### config.mk
export PLATFORM = asap7
export DESIGN_NAME = keypad_scanner
export DESIGN_NICKNAME = d
export VERILOG_FILES = /design/src/rtl/keypad_scanner.sv
export SDC_FILE = /design/constraint.sdc
export NUM_CORES = 1
export LEC_CHECK = 0
export BUFFER_PORTS_ARGS = -buffer_cell BUFx3_ASAP7_75t_R
export CORE_ASPECT_RATIO = 2
export CORE_MARGIN = 1
export CORE_UTILIZATION = 62
export CORNER = BC
export CTS_BUF_LIST = BUFx2_ASAP7_75t_R BUFx4_ASAP7_75t_R BUFx8_ASAP7_75t_R
export CTS_CLUSTER_DIAMETER = 5
export CTS_CLUSTER_SIZE = 24
export DETAILED_ROUTE_END_ITERATION = 6
export GPL_TIMING_DRIVEN = 1
export MAX_ROUTING_LAYER = M5
export PLACE_DENSITY_LB_ADDON = 0.2
export SYNTH_ARGS = -nofsm -noshare
export SYNTH_HDL_FRONTEND = slang
export SYNTH_SLANG_ARGS = --single-unit
### constraint.sdc
# times in ps, capacitances in fF
create_clock -name CLK_25MHZ -period 290 [get_ports CLK_25MHZ]
set_clock_uncertainty 5 [all_clocks]
set_input_delay 29 -clock CLK_25MHZ [delete_from_list [all_inputs] [get_ports CLK_25MHZ]]
set_output_delay 29 -clock CLK_25MHZ [all_outputs]
set_load 5 [all_outputs]
### src/rtl/keypad_scanner.sv
// 4x4 keypad scanner: row synchronizer, column scan, scan-level debounce.
// Key-change event slot is built only when KEYPAD_SCANNER_EVENT_EN is defined.
module keypad_scanner #(
  parameter int SCAN_DIV       = 25000,
  parameter int DEBOUNCE_SCANS = 4
) (
  input  logic        CLK_25MHZ,
  input  logic        RESET,
  input  logic [3:0]  ROWS,
  output logic [3:0]  COLS,
  output logic [15:0] KEYS,
  output logic        EVENT_VALID,
  input  logic        EVENT_READY,
  output logic [3:0]  EVENT_CODE,
  output logic        EVENT_PRESSED
);

  localparam logic [15:0] DIV_LAST  = 16'(SCAN_DIV - 1);
  localparam logic [3:0]  MATCH_MAX = 4'(DEBOUNCE_SCANS);

  logic [3:0]  rows_meta;
  logic [3:0]  rows_sync;
  logic [15:0] div;
  logic [1:0]  col;
  logic [15:0] raw;
  logic [15:0] prev;
  logic [3:0]  match;
  logic        load_keys;

  logic        tick;
  logic        scan_done;
  logic [15:0] raw_next;
  logic [3:0]  match_next;

  assign tick      = (div == DIV_LAST);
  assign scan_done = tick && (col == 2'd3);
  assign COLS      = ~(4'b0001 << col);

  always_comb begin
    raw_next = raw;
    raw_next[{col, 2'b00} +: 4] = ~rows_sync;
  end

  always_comb begin
    match_next = 4'd1;
    if (raw_next == prev) begin
      match_next = (match >= MATCH_MAX) ? MATCH_MAX
                                        : match + 4'd1;
    end
  end

  always_ff @(posedge CLK_25MHZ or negedge RESET) begin
    if (!RESET) begin
      rows_meta <= 4'b1111;
      rows_sync <= 4'b1111;
    end else begin
      rows_meta <= ROWS;
      rows_sync <= rows_meta;
    end
  end

  always_ff @(posedge CLK_25MHZ or negedge RESET) begin
    if (!RESET) begin
      div       <= '0;
      col       <= '0;
      raw       <= '0;
      prev      <= '0;
      match     <= '0;
      load_keys <= 1'b0;
      KEYS      <= '0;
    end else begin
      load_keys <= scan_done && (match_next == MATCH_MAX);
      if (load_keys) begin
        KEYS <= raw;
      end
      if (tick) begin
        div <= '0;
        col <= col + 2'd1;
        raw <= raw_next;
        if (col == 2'd3) begin
          prev  <= raw_next;
          match <= match_next;
        end
      end else begin
        div <= div + 16'd1;
      end
    end
  end

`ifdef KEYPAD_SCANNER_EVENT_EN
  logic [15:0] pending;
  logic [15:0] pending_next;
  logic [15:0] changes;
  logic [15:0] pick_mask;
  logic [3:0]  pick_idx;
  logic        slot_free;
  logic        slot_load;

  assign changes   = load_keys ? (KEYS ^ raw) : '0;
  assign slot_free = !EVENT_VALID || EVENT_READY;
  assign slot_load = slot_free && (pending != '0);

  // descending walk so the lowest set index wins
  always_comb begin
    pick_idx = '0;
    for (int i = 15; i >= 0; i--) begin
      if (pending[i]) pick_idx = 4'(i);
    end
  end

  assign pick_mask    = slot_load ? (16'd1 << pick_idx) : '0;
  assign pending_next = (pending & ~pick_mask) | changes;

  always_ff @(posedge CLK_25MHZ or negedge RESET) begin
    if (!RESET) begin
      pending       <= '0;
      EVENT_VALID   <= 1'b0;
      EVENT_CODE    <= '0;
      EVENT_PRESSED <= 1'b0;
    end else begin
      pending <= pending_next;
      if (slot_free) begin
        EVENT_VALID <= (pending != '0);
        if (slot_load) begin
          EVENT_CODE    <= pick_idx;
          EVENT_PRESSED <= KEYS[pick_idx];
        end
      end
    end
  end
`else
  logic unused_ready;

  assign unused_ready  = EVENT_READY;
  assign EVENT_VALID   = 1'b0;
  assign EVENT_CODE    = '0;
  assign EVENT_PRESSED = 1'b0;
`endif

endmodule

==> results by stage, run 1 <==
Die:
- Measured along the x axis, the die boundary spans 9.08 µm.
- The number of I/O pins is 33.
- Row generation in the floorplan step produced 52 rows.
- The placeable core region is 98.6 µm².
- The vertical die dimension is 16.2 µm.
- The die outline area is roughly 150 µm².
- Once the floorplan was initialized, standard cells occupied 63.1% of the core.

Min path:
- The hold path startpoint is ROWS[1].
- The worst-case hold path end point is rows_meta[1]$_DFF_PN1_.
- The worst hold-check path type is input pin to flop.
- The worst hold path passes through 4 cells.

Placed design:
- Once detailed placement completed, the half-perimeter wirelength came to 805 µm.
- The count of buffers inserted at the top-level ports is 25.
- The number of placed instances, taps included, is 635.
- The final weighted congestion in routability-driven placement is 0.546.
- At the placement stage, the worst setup path has a slack of 17.9 ps.

Setup path:
- The endpoint arrival time on the critical path is 306 ps.
- The worst register-to-register path begins at div[2]$_DFF_PN0_.
- The largest fanout on the critical path is 5.
- STA classifies the critical path startpoint as a flop.
- The endpoint kind of the worst setup timing path is a flop.
- The worst setup path is of the flop to flop kind.
- At the worst endpoint, the required time is 319 ps.
- The number of cells on the worst reg-to-reg path is 7.
- The reg2reg setup slack is 13 ps.
- The end of the worst register-to-register path is div[15]$_DFF_PN0_.

Timing:
- Across all setup checks in the final design, the least slack found is 12.6 ps.
- The final count of pins violating max slew came to 0.
- The number of failing hold endpoints at the final stage was 0.
- The final hold slack is between 9 and 10 ps.
- Headroom to the max-slew limit came out at 46.9%.
- The total of endpoints with negative setup slack in the final report is 0.
- For the finished layout, the period the worst path requires is 277 ps.
- Setup repair after global routing left no endpoint under its margin.
- The share of the clock period used by the worst path is 95.7%.
- The sum of negative setup slack is 0 ps.
- The worst-margin pin slew is 170 ps.
- Static timing analysis puts the maximum clock frequency at 3600 MHz.

Drt:
- After detailed routing, the number of remaining DRC violations is 0.
- The average wire length per cell after detail routing is roughly 1.6 µm.
- Using the TritonRoute via totals, the vias-per-cell ratio works out to 6.18.
- The total routed wirelength is 1080 µm.
- The detail route stage leaves a number of antenna-violating nets equal to 0.
- The DRC violation total after the first TritonRoute iteration is 41.
- The number of iterations in the first detailed-routing pass is 3.
- The overall via count from detail_route is 4100.

Pwr:
- The share of total power consumed by net switching is 34.5%.
- In this run the power spent charging and discharging nets is 0.175 mW.
- Overall power consumption after layout is estimated at around 0.51 mW.
- Per report_power, the combinational group accounts for 8.0% of the total.
- For this design the static power due to leakage is about 39 nW.
- The internal power summed over all cells is 0.332 mW.
- Power spread over the standard cell area amounts to 6970 mW/mm².
- The maximum vdd ir drop is ~2800 µV.
- The relative contribution of the clock network to total power is 45.3%.
- The portion of total power attributed to sequential cells is 46.8%.

Layout:
- The net total in the final layout is roughly 560.
- The filler-free cell count of the finished design is 663.
- Counting the fill cells in the layout gives 496.
- The area used by sequential logic in the layout is 29.6 µm².
- The library cells used most frequently in the layout, excluding fill and tap cells, are DFFASRHQNx1_ASAP7_75t_R, TIEHIx1_ASAP7_75t_R, INVx1_ASAP7_75t_R, OA21x2_ASAP7_75t_R, BUFx3_ASAP7_75t_R.
- The area of combinational cells with multiple inputs is 27.8 µm².
- Cells with a size suffix above 1 make up 32.4% of the layout.
- From synthesis to final layout, the design area changed by 17.0%.
- The number of antenna diodes is 0.

Synth:
- The fraction of registers with async set/reset is 100%.
- Ranked by total cell area, the synthesized netlist is headed by DFFASRHQNx1_ASAP7_75t_R, OA21x2_ASAP7_75t_R, NAND2x1_ASAP7_75t_R.
- For this run, the number of Yosys warnings is 1.
- The synthesized netlist occupies a cell area of 62.2 µm².
- The xor and xnor area share after synthesis is 6.19%.
- The proportion of netlist area held by the largest area contributor is 47.5%.
- Summing the areas of all and, or, nand and nor instances in the mapped netlist gives 21.2% of the synthesized area.
- After Yosys synthesis, full adders, half adders and majority gates account for 0% of the synthesized area.
- After synthesis, the largest family of logic cells by area is simple AND/OR/NAND/NOR gates.
- The synthesized netlist devotes 17.3% of its cell area to compound gates.
- The sequential fraction of the synthesis area is 47.5%.
- The dominant synthesized flop cell is DFFASRHQNx1_ASAP7_75t_R.
- The number of library cell types mapped by synthesis is 34.
- Of all cell types, the one taking the most synthesized area is DFFASRHQNx1_ASAP7_75t_R.
- The count of mapped cells out of synthesis is about 440.
- The synthesized area divided by synthesized cell count is 0.143 µm².
- Synthesis inferred between 70 and 80 register bits.

Clock network:
- The clock tree from TritonCTS is built.
- Counting along the longest clock path gives a buffer depth of 2.
- The number of post-CTS setup repair buffers is 0.
- The number of buffers created by CTS is 9.
- The insertion delay of the later-clocked pin in the worst-skew pair is 47 ps.
- After clock tree synthesis, the clock-pin slew on the worst setup and hold paths is 19 ps.
- Clock tree synthesis found a total of slightly below 80 sinks.
- The root buffer selected by CTS is BUFx4_ASAP7_75t_R.
- The H-tree was split into 3 levels.
- Post-CTS repair changed the size of 0 cells.

Flow run:
- The max-cap violation count is 0.

Status:
- The flow ran to the end, and the final reports show no timing, DRC or antenna violations.

GRT:
- Entering global routing, the biggest net connects 68 pins.
- The first-pass GRT wire length is 1810 µm.
- The aggregate global-route resource usage is 12.7%.
- The number of global-route vias before repair is 3889.
- The total congestion overflow after global routing is 0.
final cells by class:
cell class / instances / area share (%)
tie: 84 / 5.05
multi-input combinational: 266 / 38.2
inverter: 62 / 3.73
clock inverter: 6 / 0.642
timing repair buffer: 54 / 6.32
tap: 104 / 4.17
sequential: 78 / 40.7
clock buffer: 9 / 1.26
kinds of logic (layout without fill, tap and decap cells):
logic type             count (synthesis)  count (layout)
buffers and inverters                 90             131
other                                  2              84
AND/OR/NAND/NOR                      141             141
XOR/XNOR                              24              24
AO/OA/AOI/OAI                        101             101
flip-flops                            78              78
worst max-delay path: stages, from the launching register on:
cell and delay (ps):
DFFASRHQNx1_ASAP7_75t_R 51, OR3x2_ASAP7_75t_R 29, OR4x2_ASAP7_75t_R 36, OR3x2_ASAP7_75t_R 32, OR5x1_ASAP7_75t_R 38, OR2x2_ASAP7_75t_R 24
OR3x1_ASAP7_75t_R 23, XOR2x2_ASAP7_75t_R 25
layer usage:
metal	wire, µm	global-route usage [%]	vias up
M5	33	3.10	0
M7	0	-	-
M1	-	-	1592
M4	88	2.38	31
M3	590	21.0	212
M2	368	20.8	2265
M6	0	-	0
worst max-delay path by stage:
| stage | cells after the start | from | slack, ps | end |
|---|---|---|---|---|
| floorplan | 7 | div[0]$_DFF_PN0_ | 13 | div[15]$_DFF_PN0_ |
| global placement | 7 | div[2]$_DFF_PN0_ | 19 | div[15]$_DFF_PN0_ |
| detailed placement | 7 | div[2]$_DFF_PN0_ | 18 | div[15]$_DFF_PN0_ |
| CTS | 7 | div[2]$_DFF_PN0_ | 14 | div[15]$_DFF_PN0_ |
| global route | 7 | div[2]$_DFF_PN0_ | 8 | div[15]$_DFF_PN0_ |
| finish | 7 | div[2]$_DFF_PN0_ | 13 | div[15]$_DFF_PN0_ |
Yosys cell counts, types with 11 or more instances:
| cell type | n |
|---|---|
| INVx1_ASAP7_75t_R | 62 |
| NOR2x1_ASAP7_75t_R | 13 |
| OR3x1_ASAP7_75t_R | 16 |
| AO21x1_ASAP7_75t_R | 25 |
| OR4x1_ASAP7_75t_R | 11 |
| OR2x2_ASAP7_75t_R | 12 |
| AND3x1_ASAP7_75t_R | 11 |
| AND2x2_ASAP7_75t_R | 20 |
| XNOR2x2_ASAP7_75t_R | 12 |
| XOR2x2_ASAP7_75t_R | 12 |
| DFFASRHQNx1_ASAP7_75t_R | 78 |
| BUFx2_ASAP7_75t_R | 27 |
| OA21x2_ASAP7_75t_R | 43 |
| NAND2x1_ASAP7_75t_R | 36 |
power groups by stage:
stage	Sequential, mW	Clock (mW)	Combinational (mW)
floorplan	0.243	0	0.0262
global placement	0.244	0	0.0358
detailed placement	0.244	0	0.0360
CTS	0.237	0.232	0.0396
global route	0.237	0.244	0.0429
finish	0.237	0.229	0.0405
state kept, by name (all words and copies together) (netlist names):
register and cells:
KEYS 16, div 16, prev 16, raw 16, rows_meta 4, rows_sync 4, match 3, col 2
load_keys 1
timing repair:
item / in CTS / in global routing
hold buffers: 12 / 1
endpoints found under the setup margin: 0 / 0
hold endpoints to repair: 4 / 4
per-stage QoR:
stage	area, µm²	util (%)
6_report	72.7	73.8
5_1_grt	72.7	73.8
4_1_cts	72.7	73.7
3_5_place_dp	70.4	71.4
3_3_place_gp	70.4	71.4
2_1_floorplan	65.8	-
Power figures use the tool's default switching activity.
==> run 2, diff against run 1 <==
- clock period: 290 -> 258 ps (I/O delays scaled with it)
==> results by stage, run 2 (synthesis results as in run 1) <==
Drt:
- The DRC violation total after the first TritonRoute iteration is 79 (+93%).
- The overall via count from detail_route was 4204 (+2.5%).
- The number of iterations in the first detailed-routing pass came to 3 (unchanged).
- The final routed DRC violation total is 0 (unchanged).
- The total routed wirelength is 1090 µm (+0.46%).
- The average wire length per cell after detail routing is 1.59 µm (-2.5%).
- The average vias per placed instance is 6.16 (-0.47%).
- The count of nets left with antenna violations after detail routing came to 0 (unchanged).

Setup path:
- The worst register-to-register path ends at match[1]$_DFFE_PN0P_.
- STA classifies the critical path endpoint as a flop.
- The number of cells on the worst reg-to-reg path is 7 (unchanged).
- The endpoint arrival time on the critical path is 283 ps (-23 ps).
- The required time of the critical path was 287 ps (-32 ps).
- The launch instance of the worst register-to-register path is col[0]$_DFFE_PN0P_.
- The reg2reg setup slack was 3 ps (-10 ps).
- The largest fanout on the critical path came to 26 (+21).
- The setup path with the least slack is of type flop to flop.
- STA classifies the critical path startpoint as a flop.

Min path:
- The worst-case hold path end point is rows_meta[2]$_DFF_PN1_.
- The worst hold-check path type is input pin to flop.
- The cell count of the worst hold path is 4 (unchanged).
- The hold path startpoint is ROWS[2].

Layout:
- In the layout the commonest cells are DFFASRHQNx1_ASAP7_75t_R, TIEHIx1_ASAP7_75t_R, INVx1_ASAP7_75t_R, BUFx3_ASAP7_75t_R, OA21x2_ASAP7_75t_R.
- The net total in the final layout came to 581 (+3.4%).
- The fraction of final layout cells with drive strength greater than 1 is 35.2% (+2.9 points).
- Compared with the post-synthesis result, the final layout area differs by 20.0%.
- The number of antenna diodes is 0 (unchanged).
- The finished layout cell area was 74.6 µm² (+2.6%).

Die:
- The initial standard-cell utilization of the core is 63.1% (unchanged).
- The vertical die dimension is 16.2 µm (unchanged).
- The total number of placement rows is 52 (unchanged).
- The number of I/O pins is 33 (unchanged).
- The width of the die is 9.08 µm (unchanged).
- The die outline area is 147 µm² (unchanged).
- The placeable core region is 98.6 µm² (unchanged).

Timing:
- The worst slew margin relative to its limit was 61.5% (+15 points).
- The number of failing hold endpoints at the final stage is 0 (unchanged).
- Setup repair after global routing could not meet its margin everywhere.
- The fmax came to 3920 MHz (+8.8%).
- The final hold slack is 5.02 ps (-3.99 ps).
- The sum of negative setup slack is 0 ps (unchanged).
- The share of the clock period used by the worst path is 98.8% (+3.2 points).
- The worst-margin pin slew is 123 ps (-46.5 ps).
- The total of endpoints with negative setup slack in the final report is 0 (unchanged).
- The post-layout minimum cycle time was 255 ps (-22.5 ps).
- The final count of pins violating max slew is 0 (unchanged).

Clock network:
- The buffer levels on the longest clock path was 2 (unchanged).
- In this run the clock root is driven by a BUFx4_ASAP7_75t_R.
- The insertion delay of the later-clocked pin in the worst-skew pair came to 48 ps (about the same).
- The clock tree from TritonCTS is built.
- The clock input transition at the sequential cells of the worst setup and hold paths came to 19 ps (about the same).
- The number of buffers created by CTS is 9 (unchanged).
- The number of H-tree levels is 3 (unchanged).
- The CTS sink count is 78 (unchanged).

GRT:
- The number of global-route vias before repair is 4028 (+3.6%).
- The total congestion overflow after global routing is 0 (unchanged).
- The first-pass GRT wire length came to 1830 µm (+0.88%).
- The aggregate global-route resource usage is 12.9% (+0.20 points).
- The largest net degree at the start of global routing is 45 (-34%).

Pwr:
- The power density over cell area is 7700 mW/mm² (+11%).
- The static leakage is 41.2 nW (+6.8%).
- The maximum vdd ir drop is 2320 µV (-16%).

Placed design:
- The final weighted congestion in routability-driven placement is 0.561 (+2.7%).
- The placed instance area came to 71.6 µm² (+1.7%).
- The final HPWL from detailed placement is 819 µm (+1.7%).
- The count of buffers inserted at the top-level ports is 25 (unchanged).

Status:
- The run finished with clean final reports.

Flow run:
- The max-cap violation count was 0 (unchanged).
==> run 2: changes by cell type in the layout (fill, tap and decap cells not counted) <==
cell,change
BUFx2_ASAP7_75t_R,+3
BUFx3_ASAP7_75t_R,+14
BUFx4f_ASAP7_75t_R,+1
INVx2_ASAP7_75t_R,+3
OR3x2_ASAP7_75t_R,+1
INVx1_ASAP7_75t_R,-2
OR3x1_ASAP7_75t_R,-1
BUFx6f_ASAP7_75t_R,+2
INVx3_ASAP7_75t_R,-1
==> run 2: critical path: stages, from the launching register on <==
cell	delay, ps
DFFASRHQNx1_ASAP7_75t_R	57
BUFx4f_ASAP7_75t_R	31
OA211x2_ASAP7_75t_R	36
AOI211x1_ASAP7_75t_R	15
AND5x1_ASAP7_75t_R	32
AND5x1_ASAP7_75t_R	31
OA211x2_ASAP7_75t_R	20
AO21x1_ASAP7_75t_R	11
==> run 2: what timing repair did <==
| action | CTS | global route |
|---|---|---|
| setup endpoints to repair | 4 | 4 |
| endpoints found under the hold margin | 43 | 0 |
| setup buffers | 2 | 3 |
| resized for setup | 1 | 3 |
| pin swaps | 0 | 5 |
| hold buffers | 15 | 0 |
==> run 2: cell type report <==
type | count | area (µm²)
multi-input cells | 266 | 27.8
inverters | 62 | 2.74
repair buffers | 73 | 6.37
fillers | 514 | 24.0
clock buffers | 10 | 0.991
clock inverters | 6 | 0.452
well taps | 104 | 3.03
tie cells | 84 | 3.67
flip-flops and latches | 78 | 29.6
==> run 2: worst max-delay path by stage <==
| stage | start | to | slack, ps | cells after the start |
|---|---|---|---|---|
| 6_report | col[0]$_DFFE_PN0P_ | match[1]$_DFFE_PN0P_ | 3 | 7 |
| 5_1_grt | col[1]$_DFFE_PN0P_ | match[0]$_DFFE_PN0P_ | -2 | 8 |
| 4_1_cts | col[1]$_DFFE_PN0P_ | match[0]$_DFFE_PN0P_ | 2 | 8 |
| 3_5_place_dp | col[0]$_DFFE_PN0P_ | match[1]$_DFFE_PN0P_ | -3 | 7 |
| 3_3_place_gp | col[0]$_DFFE_PN0P_ | match[1]$_DFFE_PN0P_ | 0.6 | 7 |
| 2_1_floorplan | div[0]$_DFF_PN0_ | div[15]$_DFF_PN0_ | -9 | 7 |
==> run 2: metal layers <==
metal  vias to the layer above  wire (µm)  track usage (%)
M3                         176        601             21.2
M1                        1631          -                -
M5                           0         31             3.29
M4                          34         75             2.29
M7                           -          0                -
M2                        2363        377             21.3
M6                           0          0                -
==> run 2: report_power, final <==
group          leakage (nW)  internal (mW)  switching, mW  total (mW)
Combinational          32.2         0.0156         0.0320      0.0476
Sequential             8.01          0.264        0.00320       0.267
Clock                  1.04         0.0998          0.161       0.260
Total                  41.2          0.379          0.196       0.575
==> run 2: stage by stage <==
| stage | utilization, % | setup WS, ps | power [mW] | std cells |
|---|---|---|---|---|
| final | 75.7 | 3.06 | 0.575 | 683 |
| after global routing | 75.7 | -1.76 | 0.593 | 683 |
| after CTS | 75.4 | 1.51 | 0.577 | 680 |
| after detailed placement | 72.6 | -2.82 | 0.317 | 647 |
| after global placement | 72.6 | 0.566 | 0.317 | 647 |
| after floorplan | - | -9.06 | 0.303 | 518 |
==> run 3, diff against run 2 <==
- SETUP_SLACK_MARGIN: not set -> 30.0
- clock period: 258 -> 255 ps (I/O delays scaled with it)
==> results by stage, run 3 (synthesis results as in run 1) <==
Layout:
- The net total in the final layout came to 592 (+1.9%).
- The final core utilization was 77.5% (+1.8 points).
- Compared with the post-synthesis result, the final layout area differs by 22.8%.
- The fraction of final layout cells with drive strength greater than 1 was 37.6% (+2.4 points).
- The filler-free cell count of the finished design is 694 (+1.6%).
- In the layout the commonest cells are DFFASRHQNx1_ASAP7_75t_R, TIEHIx1_ASAP7_75t_R, BUFx3_ASAP7_75t_R, INVx1_ASAP7_75t_R, OA21x2_ASAP7_75t_R.
- The number of antenna diodes was 0 (unchanged).

Drt:
- The final routed DRC violation total is 0 (unchanged).
- The number of iterations in the first detailed-routing pass is 4 (+1).
- The average vias per placed instance is 6.17 (+0.24%).
- The average wire length per cell after detail routing is 1.65 µm (+3.9%).
- The total routed wirelength is 1150 µm (+5.6%).
- The DRC violation total after the first TritonRoute iteration is 36 (-54%).
- The count of nets left with antenna violations after detail routing was 0 (unchanged).
- The overall via count from detail_route came to 4282 (+1.9%).

Timing:
- The number of failing hold endpoints at the final stage came to 0 (unchanged).
- The sum of negative setup slack was 0 ps (unchanged).
- The worst slew margin relative to its limit is 68.8% (+7.3 points).
- The total of endpoints with negative setup slack in the final report was 0 (unchanged).
- The worst-margin pin slew is 99.8 ps (-23.5 ps).
- The fmax is 4010 MHz (+2.2%).
- The setup slack after layout is 5.56 ps (+2.50 ps).
- The share of the clock period used by the worst path came to 97.8% (-0.99 points).
- Setup repair after global routing could not meet its margin everywhere.
- The final count of pins violating max slew came to 0 (unchanged).
- The post-layout minimum cycle time is 249 ps (-5.50 ps).

Setup path:
- The endpoint arrival time on the critical path was 289 ps (+5 ps).
- The end point of the critical path is match[0]$_DFFE_PN0P_.
- The critical path's most frequent cell is OR5x1_ASAP7_75t_R.
- The launch instance of the worst register-to-register path is col[1]$_DFFE_PN0P_.
- The highest cell delay on the worst timing path came to 50 ps (-6 ps).
- The worst setup path is launched from a flop.
- The number of buffers and inverters on the critical path came to 1 (unchanged).
- The kind of cell with the highest combined delay along the critical path is simple AND/OR/NAND/NOR gates.
- Walking the worst path, the cells encountered are BUFx3 > OR2x2 > OA21x2 > XNOR2x2 > OR5x1 > OR5x1 > OR3x2 > OA22x2.
- The endpoint kind of the worst setup timing path is a flop.
- The launching element of the worst setup path is col[1]$_DFFE_PN0P_.
- The critical path depth in cells is 8 (+1).
- The required time of the critical path is 294 ps (+8 ps).
- The slowest stage of the critical path belongs to the cell DFFASRHQNx1_ASAP7_75t_R.
- The largest fanout on the critical path is 4 (-85%).
- The number of cells on the worst reg-to-reg path is 8 (+1).
- The end of the worst register-to-register path is match[0]$_DFFE_PN0P_.
- By startpoint and endpoint, the worst setup path is classified as flop to flop.
- The reg2reg setup slack is 6 ps (+2 ps).

Clock network:
- The buffer levels on the longest clock path is 2 (unchanged).
- The root buffer selected by CTS is BUFx4_ASAP7_75t_R.
- The clock tree from TritonCTS is built.
- The clock input transition at the sequential cells of the worst setup and hold paths is 19 ps (about the same).
- The number of H-tree levels is 3 (unchanged).
- The number of buffers created by CTS is 9 (unchanged).
- The CTS sink count is 78 (unchanged).
- The insertion delay of the later-clocked pin in the worst-skew pair is 48 ps (about the same).

GRT:
- The first-pass GRT wire length came to 1890 µm (+3.7%).
- The largest net degree at the start of global routing came to 35 (-22%).
- The aggregate global-route resource usage was 13.4% (+0.53 points).
- The number of global-route vias before repair is 4084 (+1.4%).
- The total congestion overflow after global routing is 0 (unchanged).

Flow run:
- The max-cap violation count is 0 (unchanged).

Placed design:
- The final weighted congestion in routability-driven placement is 0.543 (-3.2%).
- The placed instance count is 646 (-0.15%).
- The final HPWL from detailed placement came to 817 µm (-0.23%).
- The worst setup timing slack at the placement stage is 1.25 ps (+4.07 ps).
- The count of buffers inserted at the top-level ports is 25 (unchanged).

Die:
- The initial standard-cell utilization of the core is 63.1% (unchanged).
- The vertical die dimension was 16.2 µm (unchanged).
- The total number of placement rows is 52 (unchanged).
- The width of the die came to 9.08 µm (unchanged).
- The number of I/O pins came to 33 (unchanged).
- The placeable core region was 98.6 µm² (unchanged).
- The die outline area is 147 µm² (unchanged).

Pwr:
- The maximum vdd ir drop is 2820 µV (+21%).
- The total power after layout was 0.611 mW (+6.4%).
- The static leakage is 44.6 nW (+8.1%).
- The power density over cell area is 8010 mW/mm² (+3.9%).

Min path:
- The worst hold-check path type is input pin to asynchronous set/reset pin.

Status:
- The run finished with clean final reports.
-- run 3: worst min-delay path by stage --
| stage | endpoint |
|---|---|
| 2_1_floorplan | rows_meta[0]$_DFF_PN1_ |
| 3_3_place_gp | rows_meta[0]$_DFF_PN1_ |
| 3_5_place_dp | rows_meta[0]$_DFF_PN1_ |
| 4_1_cts | KEYS[14]$_DFFE_PN0P_ |
| 5_1_grt | KEYS[12]$_DFFE_PN0P_ |
| 6_report | KEYS[12]$_DFFE_PN0P_ |
-- run 3: layout make-up --
type | count | area [µm²]
fill | 526 | 22.2
tap | 104 | 3.03
inverter | 62 | 2.81
timing repair buffer | 84 | 7.61
multi-input combinational | 266 | 28.0
clock inverter | 5 | 0.394
clock buffer | 11 | 1.27
tie | 84 | 3.67
sequential | 78 | 29.6
-- run 3: through the flow --
step,hold slack (ps),instance area (µm²)
finish,0.926,76.4
floorplan,-5.29,66.3
global route,1.71,76.4
global placement,20.7,71.7
CTS,2.63,75.7
detailed placement,20.7,71.7
-- run 3: metal layers --
layer	part of all wire, %	vias up	wire, µm	global-route usage [%]
M7	0	-	0	-
M6	0	0	0	-
M5	3.2	0	37	3.44
M4	8.0	35	92	2.23
M3	57	210	649	22.7
M2	32	2384	367	21.5
M1	-	1653	-	-
-- run 3: power by group --
part	total [mW]	switching [mW]	internal (mW)	leakage (nW)
sequential	0.269	0.00236	0.267	8.01
clock	0.294	0.164	0.130	1.27
combinational	0.0487	0.0332	0.0155	35.3
-- run 3: repair_timing --
action | in CTS | in global routing
setup endpoints to repair | 8 | 30
pin swaps | 5 | 10
hold buffers | 15 | 0
hold endpoints to repair | 42 | 0
gates cloned | 0 | 1
resized for setup | 6 | 5
setup buffers | 11 | 5
-- run 3: worst min-delay path, cell delays in order --
cell and delay, ps:
BUFx2_ASAP7_75t_R 10, BUFx2_ASAP7_75t_R 11, BUFx3_ASAP7_75t_R 26
